File: config.mk
export PLATFORM = asap7
export DESIGN_NAME = bus_arb_rr_mb
export DESIGN_NICKNAME = d
export VERILOG_FILES = /design/src/rtl/bus_arb_pkg.sv /design/src/rtl/bus_arb_lane.sv /design/src/rtl/bus_arb_rr_mb.sv
export SDC_FILE = /design/constraint.sdc
export NUM_CORES = 1
export LEC_CHECK = 0
export BUFFER_PORTS_ARGS = -buffer_cell BUFx2_ASAP7_75t_R
export CAP_MARGIN = 20
export CORE_MARGIN = 0.5
export CORE_UTILIZATION = 48
export CORNER = BC
export DETAILED_ROUTE_END_ITERATION = 16
export HOLD_SLACK_MARGIN = 10.0
export PLACE_DENSITY_LB_ADDON = 0.25
export SETUP_SLACK_MARGIN = 5.0
export SLEW_MARGIN = 25
export SYNTH_ARGS = -nofsm -noshare
export SYNTH_HDL_FRONTEND = slang
export SYNTH_SLANG_ARGS = --single-unit
File: constraint.sdc
# times in ps, capacitances in fF
create_clock -name clk -period 330 [get_ports clk]
set_input_delay 16.5 -clock clk [delete_from_list [all_inputs] [get_ports clk]]
set_output_delay 16.5 -clock clk [all_outputs]
set_load 5 [all_outputs]
File: src/rtl/bus_arb_pkg.sv
// Shared types and helpers for the multi-bus round-robin arbiter.
package bus_arb_pkg;

    localparam int unsigned ID_W      = 8;
    localparam int unsigned IDX_W     = ID_W + 1;
    localparam int unsigned MAX_DRV   = 256;
    localparam int unsigned MAX_PKT_W = 1024;
    localparam int unsigned ERR_W     = 16;

    typedef enum logic [1:0] {
        IDLE,
        POP,
        PUSH
    } lane_state_e;

    // Destination ID lives in the top ID_W bits of a w-bit packet.
    function automatic logic [ID_W-1:0] get_dest(input logic [MAX_PKT_W-1:0] pkt,
                                                 input int unsigned w);
        return ID_W'(pkt >> (w - ID_W));
    endfunction

    // First requester after ptr, wrapping at n; returns ptr when nothing is pending.
    function automatic logic [ID_W-1:0] rr_pick(input logic [MAX_DRV-1:0] req,
                                                input logic [ID_W-1:0]    ptr,
                                                input logic [ID_W-1:0]    n);
        logic [IDX_W-1:0] idx;
        logic [ID_W-1:0]  pick;
        logic             found;
        pick  = ptr;
        found = 1'b0;
        for (int unsigned i = 1; i <= MAX_DRV; i++) begin
            idx = {1'b0, ptr} + IDX_W'(i);
            if (idx >= {1'b0, n}) begin
                idx = idx - {1'b0, n};
            end
            if (!found && (IDX_W'(i) <= {1'b0, n}) && req[idx[ID_W-1:0]]) begin
                pick  = idx[ID_W-1:0];
                found = 1'b1;
            end
        end
        return pick;
    endfunction

endpackage

File: src/rtl/bus_arb_lane.sv
// One bus lane: round-robin grant, pop one packet, decode and push it.
// Optional drop counter enabled by BUS_ARB_ERR_CNT_EN.
module bus_arb_lane
    import bus_arb_pkg::*;
#(
    parameter int unsigned     drvrs     = 4,
    parameter int unsigned     pckg_sz   = 16,
    parameter logic [ID_W-1:0] broadcast = 8'hFF
) (
    input  logic                            clk,
    input  logic                            reset,
    input  logic [drvrs-1:0]                pndng,
    input  logic [drvrs-1:0][pckg_sz-1:0]   d_pop,
    output logic [drvrs-1:0]                pop,
    output logic [drvrs-1:0]                push,
    output logic [pckg_sz-1:0]              data,
    output logic                            busy
`ifdef BUS_ARB_ERR_CNT_EN
    ,
    output logic [ERR_W-1:0]                err_cnt,
    output logic                            err_flag
`endif
);

    lane_state_e          state_q, state_n;
    logic [ID_W-1:0]      ptr_q, ptr_n;
    logic [ID_W-1:0]      src_q, src_n;
    logic [pckg_sz-1:0]   data_q, data_n;
    logic [drvrs-1:0]     pop_q, pop_n;
    logic [drvrs-1:0]     push_q, push_n;
    logic                 busy_q;
    logic [ID_W-1:0]      grant;
    logic [ID_W-1:0]      dest;
    logic [pckg_sz-1:0]   cur;
`ifdef BUS_ARB_ERR_CNT_EN
    logic                 drop_n;
    logic [ERR_W-1:0]     err_cnt_q;
    logic                 err_flag_q;
`endif

    // Next-state and registered-output decode.
    always_comb begin
        state_n = state_q;
        ptr_n   = ptr_q;
        src_n   = src_q;
        data_n  = data_q;
        pop_n   = '0;
        push_n  = '0;
        grant   = '0;
        dest    = '0;
        cur     = '0;
`ifdef BUS_ARB_ERR_CNT_EN
        drop_n  = 1'b0;
`endif
        for (int unsigned i = 0; i < drvrs; i++) begin
            if (ID_W'(i) == src_q) begin
                cur = d_pop[i];
            end
        end
        case (state_q)
            IDLE: begin
                if (|pndng) begin
                    grant   = rr_pick(MAX_DRV'(pndng), ptr_q, ID_W'(drvrs));
                    src_n   = grant;
                    ptr_n   = grant;
                    state_n = POP;
                    for (int unsigned i = 0; i < drvrs; i++) begin
                        pop_n[i] = (ID_W'(i) == grant);
                    end
                end
            end
            POP: begin
                data_n = cur;
                dest   = get_dest(MAX_PKT_W'(cur), pckg_sz);
                // Broadcast skips the source; unicast may target the source itself.
                for (int unsigned i = 0; i < drvrs; i++) begin
                    if (dest == broadcast) begin
                        push_n[i] = (ID_W'(i) != src_q);
                    end else begin
                        push_n[i] = (dest == ID_W'(i));
                    end
                end
`ifdef BUS_ARB_ERR_CNT_EN
                drop_n = (dest != broadcast) && (dest >= ID_W'(drvrs));
`endif
                state_n = PUSH;
            end
            PUSH: begin
                state_n = IDLE;
            end
            default: begin
                state_n = IDLE;
            end
        endcase
    end

    always_ff @(posedge clk or negedge reset) begin
        if (!reset) begin
            state_q <= IDLE;
            ptr_q   <= ID_W'(drvrs - 1);
            src_q   <= '0;
            data_q  <= '0;
            pop_q   <= '0;
            push_q  <= '0;
            busy_q  <= 1'b0;
        end else begin
            state_q <= state_n;
            ptr_q   <= ptr_n;
            src_q   <= src_n;
            data_q  <= data_n;
            pop_q   <= pop_n;
            push_q  <= push_n;
            busy_q  <= (state_n != IDLE);
        end
    end

`ifdef BUS_ARB_ERR_CNT_EN
    // Saturating drop counter and sticky flag, updated as the lane enters PUSH.
    always_ff @(posedge clk or negedge reset) begin
        if (!reset) begin
            err_cnt_q  <= '0;
            err_flag_q <= 1'b0;
        end else if (drop_n) begin
            if (err_cnt_q != {ERR_W{1'b1}}) begin
                err_cnt_q <= err_cnt_q + ERR_W'(1);
            end
            err_flag_q <= 1'b1;
        end
    end

    assign err_cnt  = err_cnt_q;
    assign err_flag = err_flag_q;
`endif

    assign pop  = pop_q;
    assign push = push_q;
    assign data = data_q;
    assign busy = busy_q;

endmodule

File: src/rtl/bus_arb_rr_mb.sv
// Multi-bus round-robin bus generator/arbiter: `bits` independent lanes of `drvrs` drivers.
// BUS_ARB_ERR_CNT_EN adds per-lane err_cnt/err_flag drop reporting.
module bus_arb_rr_mb
    import bus_arb_pkg::*;
#(
    parameter int unsigned     bits      = 1,
    parameter int unsigned     drvrs     = 4,
    parameter int unsigned     pckg_sz   = 16,
    parameter logic [ID_W-1:0] broadcast = 8'hFF
) (
    input  logic                              clk,
    input  logic                              reset,
    input  logic [bits*drvrs-1:0]             pndng,
    input  logic [bits*drvrs*pckg_sz-1:0]     D_pop,
    output logic [bits*drvrs-1:0]             pop,
    output logic [bits*drvrs-1:0]             push,
    output logic [bits*drvrs*pckg_sz-1:0]     D_push,
    output logic [bits-1:0]                   busy
`ifdef BUS_ARB_ERR_CNT_EN
    ,
    output logic [bits*ERR_W-1:0]             err_cnt,
    output logic [bits-1:0]                   err_flag
`endif
);

    for (genvar l = 0; l < bits; l++) begin : g_lane
        logic [pckg_sz-1:0] lane_data;

`ifdef BUS_ARB_ERR_CNT_EN
        bus_arb_lane #(
            .drvrs     (drvrs),
            .pckg_sz   (pckg_sz),
            .broadcast (broadcast)
        ) u_lane (
            .clk      (clk),
            .reset    (reset),
            .pndng    (pndng[l*drvrs +: drvrs]),
            .d_pop    (D_pop[l*drvrs*pckg_sz +: drvrs*pckg_sz]),
            .pop      (pop[l*drvrs +: drvrs]),
            .push     (push[l*drvrs +: drvrs]),
            .data     (lane_data),
            .busy     (busy[l]),
            .err_cnt  (err_cnt[l*ERR_W +: ERR_W]),
            .err_flag (err_flag[l])
        );
`else
        bus_arb_lane #(
            .drvrs     (drvrs),
            .pckg_sz   (pckg_sz),
            .broadcast (broadcast)
        ) u_lane (
            .clk      (clk),
            .reset    (reset),
            .pndng    (pndng[l*drvrs +: drvrs]),
            .d_pop    (D_pop[l*drvrs*pckg_sz +: drvrs*pckg_sz]),
            .pop      (pop[l*drvrs +: drvrs]),
            .push     (push[l*drvrs +: drvrs]),
            .data     (lane_data),
            .busy     (busy[l])
        );
`endif

        // Every driver on a lane sees the same held packet.
        for (genvar d = 0; d < drvrs; d++) begin : g_drv
            assign D_push[(l*drvrs+d)*pckg_sz +: pckg_sz] = lane_data;
        end
    end

endmodule

==> metrics.csv, run 1 <==
stage,metric,value,unit
run,Max-cap violations,0,
detailed_routing,post-route ant nets,0,
detailed_routing,routed via count,3141,
clock_network,clock tree sinks,32,
logic_synthesis,share of the synthesized area in the top cell type,33.0,%
final_layout,layout cell share with drive strength beyond 1,54.8,%
detailed_routing,WL/cell,1.62,um
placement,Final Wtd Congestion,0.518,
timing,Fin. Hold Viols,0,
logic_synthesis,Syn Area/Cell,0.121,um^2
die,row cnt,32,
final_layout,most frequent cells in the layout,"160 x BUFx2, 35 x INVx1",
final_layout,Layout fillers,450,
detailed_routing,residual DRC count,0,
timing,Setup Skew,3.34,ps
clock_network,H-tree levels,2,
setup_path,CP Max Fanout,16,
setup_path,"critical path, cell by cell",INVx1 > OA211x2 > OR3x1 > NOR2x1 > AND4x1 > AO32x1,
timing,Rel. slew slack,65.6,%
pwr,Pleak,26.0,nW
logic_synthesis,Yosys reg bits,32,
worst_hold_path,Hold Crit Class,in -> reg,
die,I/O Pins,143,
detailed_routing,Final Routed Wirelength,814,um
detailed_routing,DR WL M4,96,um
setup_path,required time worst endpoint,355,ps
final_layout,Post-layout nets,507,
pwr,Cell Pwr Density,17400,mW/mm^2
setup_path,Critical Path Start Type,register,
setup_path,"Arr. time, crit path",311,ps
timing,Setup TNS,0,ps
clock_network,CTS tree,built,
logic_synthesis,Synth async-reset ratio,100,%
global_routing,GRT Total Usage,10.5,%
die,CORE AREA,75.1,um^2
die,Initial Util,49.0,%
clock_network,CTS Buf Count,5,
timing,minimum clock period,285,ps
global_routing,grt ovf,0,
setup_path,Setup crit end kind,register,
die,die height,9.75,um
final_layout,Area Growth Syn to Fin,29.2,%
detailed_routing,M2 Routed Length,303,um
setup_path,worst setup path class,reg -> reg,
setup_path,"CP delay by family, top",flip-flops,
clock_network,Clock Latency Late Sink,37,ps
final_layout,antenna cells,0,
logic_synthesis,register area share after synthesis,33.0,%
detailed_routing,M3 Wirelength,370,um
detailed_routing,vias per cell,6.26,
final_layout,multi-input logic area,18.2,um^2
logic_synthesis,"top cells by area, synth","DFFASRHQNx1 33%, BUFx2 11%, AND2x2 7.6%, AO21x1 7.6%, OA21x2 4.4%",
timing,RSZ-0062 raised after global routing,no,
timing,Final setup viols,0,
logic_synthesis,Cell variety after synth,36,
placement,DP Wirelength,627,um
logic_synthesis,post-synthesis cell count,303,
global_routing,largest net degree at the start of global routing,31,
detailed_routing,Top Metal Used,M5,
pwr,Tot Pwr,0.000826,W
timing,Fin Hold WS,14.6,ps
global_routing,vias in the first global route,3021,
logic_synthesis,"area leader, netlist",DFFASRHQNx1,
final_layout,Finished Cell Area,47.5,um^2
timing,Worst-Margin Slew,110,ps
status,status,"finished, final reports clean",
pwr,Max rail drop VDD,0.00531,V
placement,placed inst area,45.9,um^2
clock_network,CTS Buffer Depth,2,
final_layout,"commonest non-fill, non-tap cell in the layout",BUFx2,
timing,max frequency,3.50,GHz
logic_synthesis,synth warn,1,
detailed_routing,initial DRC count,82,
setup_path,Buf/Inv on CP,1,
die,die width,9.75,um
placement,Port Buf Inserts,142,
logic_synthesis,Mapped Area,36.8,um^2
final_layout,register area,12.1,um^2
timing,Slew Limit Fails,0,
final_layout,final core utilization,63.3,%
clock_network,"Reg clk slew, reported paths",24,ps
global_routing,first-pass GRT wire length,1.31,mm
setup_path,delay of the slowest critical-path stage,79,ps
setup_path,"Max stage delay cell, worst path",DFFASRHQNx1,
clock_network,"Setup Fix Bufs, Post-CTS",0,
detailed_routing,DRT Pass-1 Iters,4,
clock_network,Clock Root Buffer,BUFx2,
logic_synthesis,ys flop type,DFFASRHQNx1,
die,die area,95.1,um^2
timing,Tcrit/Tclk final,86.5,%
==> sequential cells by signal, indices dropped and copies added (netlist names) <==
| signal | flops |
|---|---|
| g_lane.u_lane.busy | 1 |
| g_lane.u_lane.data | 16 |
| g_lane.u_lane.pop | 4 |
| g_lane.u_lane.ptr_q | 3 |
| g_lane.u_lane.push | 4 |
| g_lane.u_lane.src_q | 2 |
| g_lane.u_lane.state_q | 2 |
==> worst min-delay path, cell delays in order <==
cell     delay [ps]
BUFx2            10
AO21x1           13
AOI22x1          10
AO32x1           17
==> power by group <==
| part | internal (W) | switching [W] | total (W) |
|---|---|---|---|
| clock | 0.0000462 | 0.0000509 | 0.0000971 |
| sequential | 0.000175 | 0.0000153 | 0.000190 |
| combinational | 0.000197 | 0.000342 | 0.000539 |
==> cell usage after synthesis (all sizes together), types with 3 or more instances <==
cell	instances
OR3	3
INV	37
NAND2	10
BUF	62
AO21	34
NOR2	7
AND2	35
AOI22	4
AND3	6
OA21	16
AO22	9
OA211	10
AND4	7
DFFASRHQN	32
OAI21	3
AOI211	4
AO221	8
==> kinds of logic (layout without fill, tap and decap cells) <==
| kind of cell | after synthesis | in the layout | share of synthesized area [%] |
|---|---|---|---|
| AO/OA/AOI/OAI | 95 | 95 | 29.7 |
| XOR/XNOR | 2 | 2 | 0.872 |
| buffers and inverters | 99 | 203 | 17.5 |
| flip-flops | 32 | 32 | 33.0 |
| other | 1 | 32 | 0.119 |
| AND/OR/NAND/NOR | 74 | 74 | 18.8 |
==> through the flow <==
stage / setup WS, ps / instances
3_5_place_dp: 50.4 / 482
3_3_place_gp: 59.9 / 482
4_1_cts: 48.0 / 502
5_1_grt: 37.5 / 502
2_1_floorplan: 121 / 334
6_report: 44.5 / 502
==> per-layer routing <==
layer	up-vias	track usage, %
M1	1224	-
M2	1594	24.2
M6	0	0
M3	250	19.7
M7	-	0
M4	73	3.51
M5	0	4.09
==> worst paths after layout <==
path	startpoint	slack [ps]	endpoint	cells after the start
setup / recovery	g_lane[0].u_lane.src_q[0]	45	g_lane[0].u_lane.push[1]	6
hold / removal	D_pop[31]	15	g_lane[0].u_lane.push[1]	4
setup reg to reg	g_lane[0].u_lane.src_q[0]	45	g_lane[0].u_lane.push[1]	6
hold reg to reg	g_lane[0].u_lane.data[15]	40	g_lane[0].u_lane.data[15]	1
max in group asynchronous	reset	269	g_lane[0].u_lane.data[8]	5
min in group asynchronous	reset	16	g_lane[0].u_lane.ptr_q[0]	5
==> repair_timing <==
item                       CTS  global route
setup endpoints to repair    0             0
gates resized for setup      0             0
hold buffers                12             0
hold endpoints to repair    37             0
==> area by class of cell <==
class	instances	area share (%)
timing repair buffer	158	24.4
tie	32	2.95
clock inverter	1	0.153
clock buffer	7	1.41
inverter	37	3.47
multi-input combinational	171	38.2
tap	64	3.93
sequential	32	25.5
Note: power is estimated with default switching activity, not from simulation.
==> run 2, diff against run 1 <==
--- a/config.mk
+++ b/config.mk
@@ -7,8 +7,10 @@
 export LEC_CHECK = 0
 export BUFFER_PORTS_ARGS = -buffer_cell BUFx2_ASAP7_75t_R
 export CAP_MARGIN = 20
+export CELL_PAD_IN_SITES_DETAIL_PLACEMENT = 1
+export CELL_PAD_IN_SITES_GLOBAL_PLACEMENT = 1
 export CORE_MARGIN = 0.5
-export CORE_UTILIZATION = 48
+export CORE_UTILIZATION = 38
 export CORNER = BC
 export DETAILED_ROUTE_END_ITERATION = 16
 export HOLD_SLACK_MARGIN = 10.0
==> run 2 against run 1 <==
  * Die area grew 23%
  * Clock skew up 0.16 ps
  * Power grew 1.1%
  * Critical path depth unchanged
  * Highest routed layer unchanged
  * Largest power group unchanged
  * Non-clock buffer count increased by 1
  * Sequential share of layout area shrank 0.19 points
==> metrics.csv, run 2 (synthesized netlist as in run 1, its figures left out) <==
stage,metric,value,unit,change
detailed_routing,initial DRC count,53,,was 82
setup_path,required time worst endpoint,365,ps,was 355 ps
detailed_routing,vias per cell,6.28,,was 6.26
final_layout,"commonest non-fill, non-tap cell in the layout",BUFx2,,unchanged
setup_path,"Arr. time, crit path",293,ps,was 311 ps
clock_network,clock tree sinks,32,,unchanged
global_routing,routing usage on M2,21.9,%,was 24.2%
clock_network,CTS tree,built,,unchanged
global_routing,GRT busiest layer,M2,,unchanged
global_routing,GR Layer Usage M4,3.12,%,was 3.51%
final_layout,layout cell share with drive strength beyond 1,54.9,%,was 54.8%
timing,minimum clock period,258,ps,was 285 ps
worst_hold_path,Hold Crit Class,in -> reg,,unchanged
status,status,"finished, final reports clean",,unchanged
clock_network,"Reg clk slew, reported paths",26,ps,was 24 ps
die,CORE AREA,95.0,um^2,was 75.1 um^2
clock_network,Clock Root Buffer,BUFx2,,unchanged
timing,Setup TNS,0,ps,unchanged
detailed_routing,WL/cell,1.82,um,was 1.62 um
global_routing,GRT Total Usage,9.81,%,was 10.5%
pwr,Tot Pwr,0.000835,W,was 0.000826 W
final_layout,antenna cells,0,,unchanged
global_routing,grt ovf,0,,unchanged
detailed_routing,DRT Pass-1 Iters,4,,unchanged
detailed_routing,residual DRC count,0,,unchanged
clock_network,Clock Latency Late Sink,38,ps,was 37 ps
timing,Fin. Hold Viols,0,,unchanged
timing,Slew Limit Fails,0,,unchanged
detailed_routing,routed via count,3207,,was 3141
placement,DP Wirelength,732,um,was 627 um
global_routing,first-pass GRT wire length,1.51,mm,was 1.31 mm
die,I/O Pins,143,,unchanged
global_routing,M3 Use GR,19.6,%,was 19.7%
setup_path,worst setup path class,reg -> reg,,unchanged
clock_network,CTS Buffer Depth,2,,unchanged
die,Initial Util,38.7,%,was 49.0%
global_routing,vias in the first global route,3263,,was 3021
timing,Rel. slew slack,69.1,%,was 65.6%
die,die area,117,um^2,was 95.1 um^2
run,Max-cap violations,0,,unchanged
pwr,Pleak,26.2,nW,was 26.0 nW
timing,Tcrit/Tclk final,78.2,%,was 86.5%
timing,Setup Skew,3.50,ps,was 3.34 ps
final_layout,Area Growth Syn to Fin,30.2,%,was 29.2%
timing,max frequency,3.87,GHz,was 3.50 GHz
placement,Port Buf Inserts,142,,unchanged
setup_path,Critical Path Start Type,register,,unchanged
final_layout,max FFs per register,16,,unchanged
timing,RSZ-0062 raised after global routing,no,,unchanged
timing,Final setup viols,0,,unchanged
detailed_routing,Final Routed Wirelength,928,um,was 814 um
pwr,Max rail drop VDD,0.00552,V,was 0.00531 V
die,row cnt,36,,was 32
final_layout,Post-layout nets,508,,was 507
setup_path,CP Max Fanout,12,,was 16
detailed_routing,post-route ant nets,0,,unchanged
placement,Final Wtd Congestion,0.520,,was 0.518
pwr,Cell Pwr Density,17400,mW/mm^2,about the same
die,die height,10.8,um,was 9.75 um
setup_path,Setup crit end kind,register,,unchanged
clock_network,H-tree levels,2,,unchanged
clock_network,CTS Buf Count,5,,unchanged
clock_network,"Setup Fix Bufs, Post-CTS",0,,unchanged
clock_network,post-CTS sizing,0,,unchanged
die,die width,10.8,um,was 9.75 um
global_routing,largest net degree at the start of global routing,31,,unchanged
final_layout,most frequent cells in the layout,"159 x BUFx2, 35 x INVx1",,"was 160 x BUFx2, 35 x INVx1"
timing,Worst-Margin Slew,98.9,ps,was 110 ps
-- run 2: cell types whose count changed in the layout (fill, tap and decap cells not counted) --
cell / previous run / this run
BUFx8: 0 / 2
BUFx3: 4 / 5
BUFx2: 160 / 159
BUFx12: 1 / 0
-- run 2: metrics by stage --
stage                     worst slack [ps]  hold WS, ps  utilization, %  area, um^2  instances
after floorplan                        121        -9.29               -        38.1        334
after global placement                83.4         39.2            48.6        46.2        491
after detailed placement              78.4         39.5            48.6        46.2        491
after CTS                             72.6         12.0            50.4        47.9        511
after global routing                  64.1         13.0            50.4        47.9        511
final                                 71.9         12.7            50.4        47.9        511
-- run 2: path summary, 6_finish.rpt --
path	startpoint	to	slack, ps	cells after the start
max in group asynchronous	reset	g_lane[0].u_lane.ptr_q[2]	269	5
worst max register to register	g_lane[0].u_lane.ptr_q[0]	g_lane[0].u_lane.pop[3]	72	6
min in group asynchronous	reset	g_lane[0].u_lane.ptr_q[0]	16	5
worst min-delay path	D_pop[31]	g_lane[0].u_lane.push[1]	13	4
worst min register to register	g_lane[0].u_lane.data[15]	g_lane[0].u_lane.data[15]	40	1
worst max-delay path	g_lane[0].u_lane.ptr_q[0]	g_lane[0].u_lane.pop[3]	72	6
-- run 2: worst max-delay path, stage by stage (launching register included) --
cell,delay (ps)
DFFASRHQNx1,77
INVx1,32
AO21x1,25
AO221x1,30
OR4x2,39
OA211x2,30
OA21x2,17
-- run 2: cell type report --
type / instances / area, um^2
clock inverters: 1 / 0.0729
well taps: 72 / 2.10
clock buffers: 7 / 0.714
tie cells: 32 / 1.40
multi-input cells: 171 / 18.2
flip-flops and latches: 32 / 12.1
fillers: 735 / 47.1
inverters: 37 / 1.65
repair buffers: 159 / 11.7
-- run 2: timing repair --
item	in CTS	in global routing
endpoints found under the hold margin	37	0
hold buffers	12	0
endpoints found under the setup margin	0	0
-- run 2: per-layer routing --
layer | wire length [um] | vias to the layer above | part of all wire, %
M1 | - | 1226 | -
M2 | 359 | 1689 | 39
M3 | 448 | 224 | 48
M4 | 79 | 68 | 8.5
M5 | 41 | 0 | 4.4
M6 | 0 | 0 | 0
M7 | 0 | - | 0
-- run 2: where the power goes --
group          total, W  leakage [nW]  switching, W  internal, W
logic          0.000541          22.0      0.000344     0.000197
registers      0.000190          3.61     0.0000153     0.000175
clock network  0.000104         0.571     0.0000545    0.0000493
==> run 3, diff against run 2 <==
--- a/config.mk
+++ b/config.mk
@@ -10,7 +10,7 @@
 export CELL_PAD_IN_SITES_DETAIL_PLACEMENT = 1
 export CELL_PAD_IN_SITES_GLOBAL_PLACEMENT = 1
 export CORE_MARGIN = 0.5
-export CORE_UTILIZATION = 38
+export CORE_UTILIZATION = 35
 export CORNER = BC
 export DETAILED_ROUTE_END_ITERATION = 16
 export HOLD_SLACK_MARGIN = 10.0
==> constraint.sdc (replaced) <==
# times in ps, capacitances in fF
create_clock -name clk -period 260 [get_ports clk]
set_input_delay 13 -clock clk [delete_from_list [all_inputs] [get_ports clk]]
set_output_delay 13 -clock clk [all_outputs]
set_load 5 [all_outputs]
==> run 3 against run 2 <==
  * Highest routed layer unchanged
  * Setup slack worse by 45 ps
  * Non-clock buffer count up 12
  * Cell count up 2.7%
  * Combinational power up 29%
  * First-iteration DRC count up 79%
  * Clock power up 22%
  * Critical path depth up 1
  * Clock skew up 0.80 ps
  * Design area up 2.3%
  * Core utilization down 2.4 points
  * Fmax up 11%
  * Flip-flop and latch count unchanged
==> metrics.csv, run 3 (synthesized netlist as in run 1, its figures left out) <==
stage,metric,value,unit,change
die,row cnt,37,,was 36
pwr,Max rail drop VDD,0.0110,V,was 0.00552 V
die,die width,11.2,um,was 10.8 um
die,die height,11.2,um,was 10.8 um
die,die area,127,um^2,was 117 um^2
setup_path,Critical Path Start Type,register,,unchanged
timing,RSZ-0062 raised after global routing,no,,unchanged
setup_path,worst setup path startpoint,g_lane[0].u_lane.src_q[1],,was g_lane[0].u_lane.ptr_q[0]
timing,Tcrit/Tclk final,89.8,%,was 78.2%
clock_network,CTS Buf Count,5,,unchanged
pwr,Flop pwr share,22.6,%,was 22.8%
pwr,Pleak,27.4,nW,was 26.2 nW
clock_network,Clock Root Buffer,BUFx2,,unchanged
placement,Final Wtd Congestion,0.538,,was 0.520
clock_network,"Setup Fix Bufs, Post-CTS",0,,unchanged
clock_network,clock tree sinks,32,,unchanged
timing,Slew Limit Fails,0,,unchanged
clock_network,CTS Hold Bufs,15,,was 12
global_routing,largest net degree at the start of global routing,31,,unchanged
setup_path,Reg2Reg Depth,7,,was 6
global_routing,GRT Total Usage,9.54,%,was 9.81%
status,status,"finished, final reports clean",,unchanged
worst_hold_path,hold path depth,4,,unchanged
timing,max frequency,4.28,GHz,was 3.87 GHz
clock_network,Clock Latency Late Sink,40,ps,was 38 ps
pwr,Tot Pwr,0.00107,W,was 0.000835 W
setup_path,r2r setup slk,27,ps,was 72 ps
final_layout,layout cell share with drive strength beyond 1,56.1,%,was 54.9%
pwr,P_int,0.000540,W,was 0.000421 W
pwr,sw frac,49.4,%,was 49.6%
setup_path,Worst R2R End,g_lane[0].u_lane.push[3],,was g_lane[0].u_lane.pop[3]
die,Initial Util,36.1,%,was 38.7%
detailed_routing,WL/cell,1.84,um,was 1.82 um
final_layout,max FFs per register,16,,unchanged
clock_network,"Reg clk slew, reported paths",24,ps,was 26 ps
clock_network,CTS tree,built,,unchanged
detailed_routing,residual DRC count,0,,unchanged
die,I/O Pins,143,,unchanged
die,CORE AREA,102,um^2,was 95.0 um^2
placement,Port Buf Inserts,142,,unchanged
final_layout,Area Growth Syn to Fin,33.1,%,was 30.2%
run,Max-cap violations,0,,unchanged
timing,Worst-Margin Slew,106,ps,was 98.9 ps
setup_path,Setup crit end kind,register,,unchanged
timing,Setup TNS,0,ps,unchanged
clock_network,CTS Buffer Depth,2,,unchanged
timing,Rel. slew slack,66.7,%,was 69.1%
detailed_routing,Final Routed Wirelength,966,um,was 928 um
setup_path,CP Max Fanout,28,,was 12
detailed_routing,initial DRC count,95,,was 53
worst_hold_path,Hold Crit Class,in -> reg,,unchanged
setup_path,required time worst endpoint,288,ps,was 365 ps
detailed_routing,post-route ant nets,0,,unchanged
final_layout,"commonest non-fill, non-tap cell in the layout",BUFx2,,unchanged
timing,Fin. Hold Viols,0,,unchanged
global_routing,first-pass GRT wire length,1.51,mm,unchanged
clock_network,H-tree levels,2,,unchanged
setup_path,critical path endpoint,g_lane[0].u_lane.push[3],,was g_lane[0].u_lane.pop[3]
pwr,clock power share,11.9,%,was 12.4%
pwr,Logic pwr share,65.5,%,was 64.8%
timing,Final setup viols,0,,unchanged
timing,minimum clock period,233,ps,was 258 ps
placement,DP Wirelength,775,um,was 732 um
global_routing,vias in the first global route,3208,,was 3263
pwr,NetSw,0.000528,W,was 0.000414 W
detailed_routing,vias per cell,6.15,,was 6.28
final_layout,most frequent cells in the layout,"167 x BUFx2, 35 x INVx1",,"was 159 x BUFx2, 35 x INVx1"
final_layout,antenna cells,0,,unchanged
setup_path,worst setup path class,reg -> reg,,unchanged
detailed_routing,routed via count,3229,,was 3207
final_layout,Post-layout nets,520,,was 508
clock_network,post-CTS sizing,0,,unchanged
global_routing,grt ovf,0,,unchanged
setup_path,reg2reg start,g_lane[0].u_lane.src_q[1],,was g_lane[0].u_lane.ptr_q[0]
detailed_routing,DRT Pass-1 Iters,4,,unchanged
timing,Setup Skew,4.30,ps,was 3.50 ps
pwr,Cell Pwr Density,21800,mW/mm^2,was 17400 mW/mm^2
setup_path,"Arr. time, crit path",261,ps,was 293 ps
==> run 3: cell types whose count changed in the layout (fill, tap and decap cells not counted), sizes merged <==
cell	change
BUF	+12
==> run 3: layer usage <==
layer / routed length (um) / GRT usage (%) / part of all wire [%]
M2: 373 / 21.2 / 39
M3: 449 / 18.7 / 46
M4: 89 / 2.91 / 9.2
M5: 53 / 4.01 / 5.5
M6: 0 / 0 / 0
M7: 0 / 0 / 0
==> run 3: how the worst min path moves through the flow <==
stage / start / to / slack [ps]
finish: D_pop[49] / g_lane[0].u_lane.data[1] / 12
global route: D_pop[20] / g_lane[0].u_lane.data[4] / 10
CTS: D_pop[53] / g_lane[0].u_lane.data[5] / 11
detailed placement: reset / g_lane[0].u_lane.data[10] / 36
global placement: reset / g_lane[0].u_lane.data[10] / 35
floorplan: reset / g_lane[0].u_lane.ptr_q[0] / -13
==> run 3: through the flow <==
step	cell area, um^2	setup WS, ps	util, %	std cells	hold slack, ps
after floorplan	38.1	51.4	-	334	-12.8
after global placement	46.8	34.9	45.9	498	35.2
after detailed placement	46.8	32.0	45.9	498	35.9
after CTS	48.7	28.0	47.7	521	11.1
after global routing	49.0	19.3	48.0	525	10.5
final	49.0	26.5	48.0	525	12.2
==> run 3: power groups by stage <==
stage	Clock, W	Combinational (W)	Sequential [W]
global placement	0	0.000686	0.000246
CTS	0.000129	0.000698	0.000242
global route	0.000135	0.000725	0.000244
floorplan	0	0.000581	0.000245
finish	0.000127	0.000699	0.000241
detailed placement	0	0.000693	0.000247
==> run 3: area by class of cell <==
cell class / instances / area (um^2)
well taps: 74 / 2.16
clock buffers: 7 / 0.671
clock inverters: 1 / 0.0729
flip-flops and latches: 32 / 12.1
inverters: 37 / 1.65
fillers: 783 / 53.0
multi-input cells: 171 / 18.2
repair buffers: 171 / 12.7
tie cells: 32 / 1.40
==> run 3: worst max-delay path, cell delays in order, from the launching register on <==
cell	delay (ps)
DFFASRHQNx1	49
BUFx6f	24
AND2x4	22
AO33x2	32
AOI21x1	16
AND4x1	32
AND5x1	30
AO21x2	13
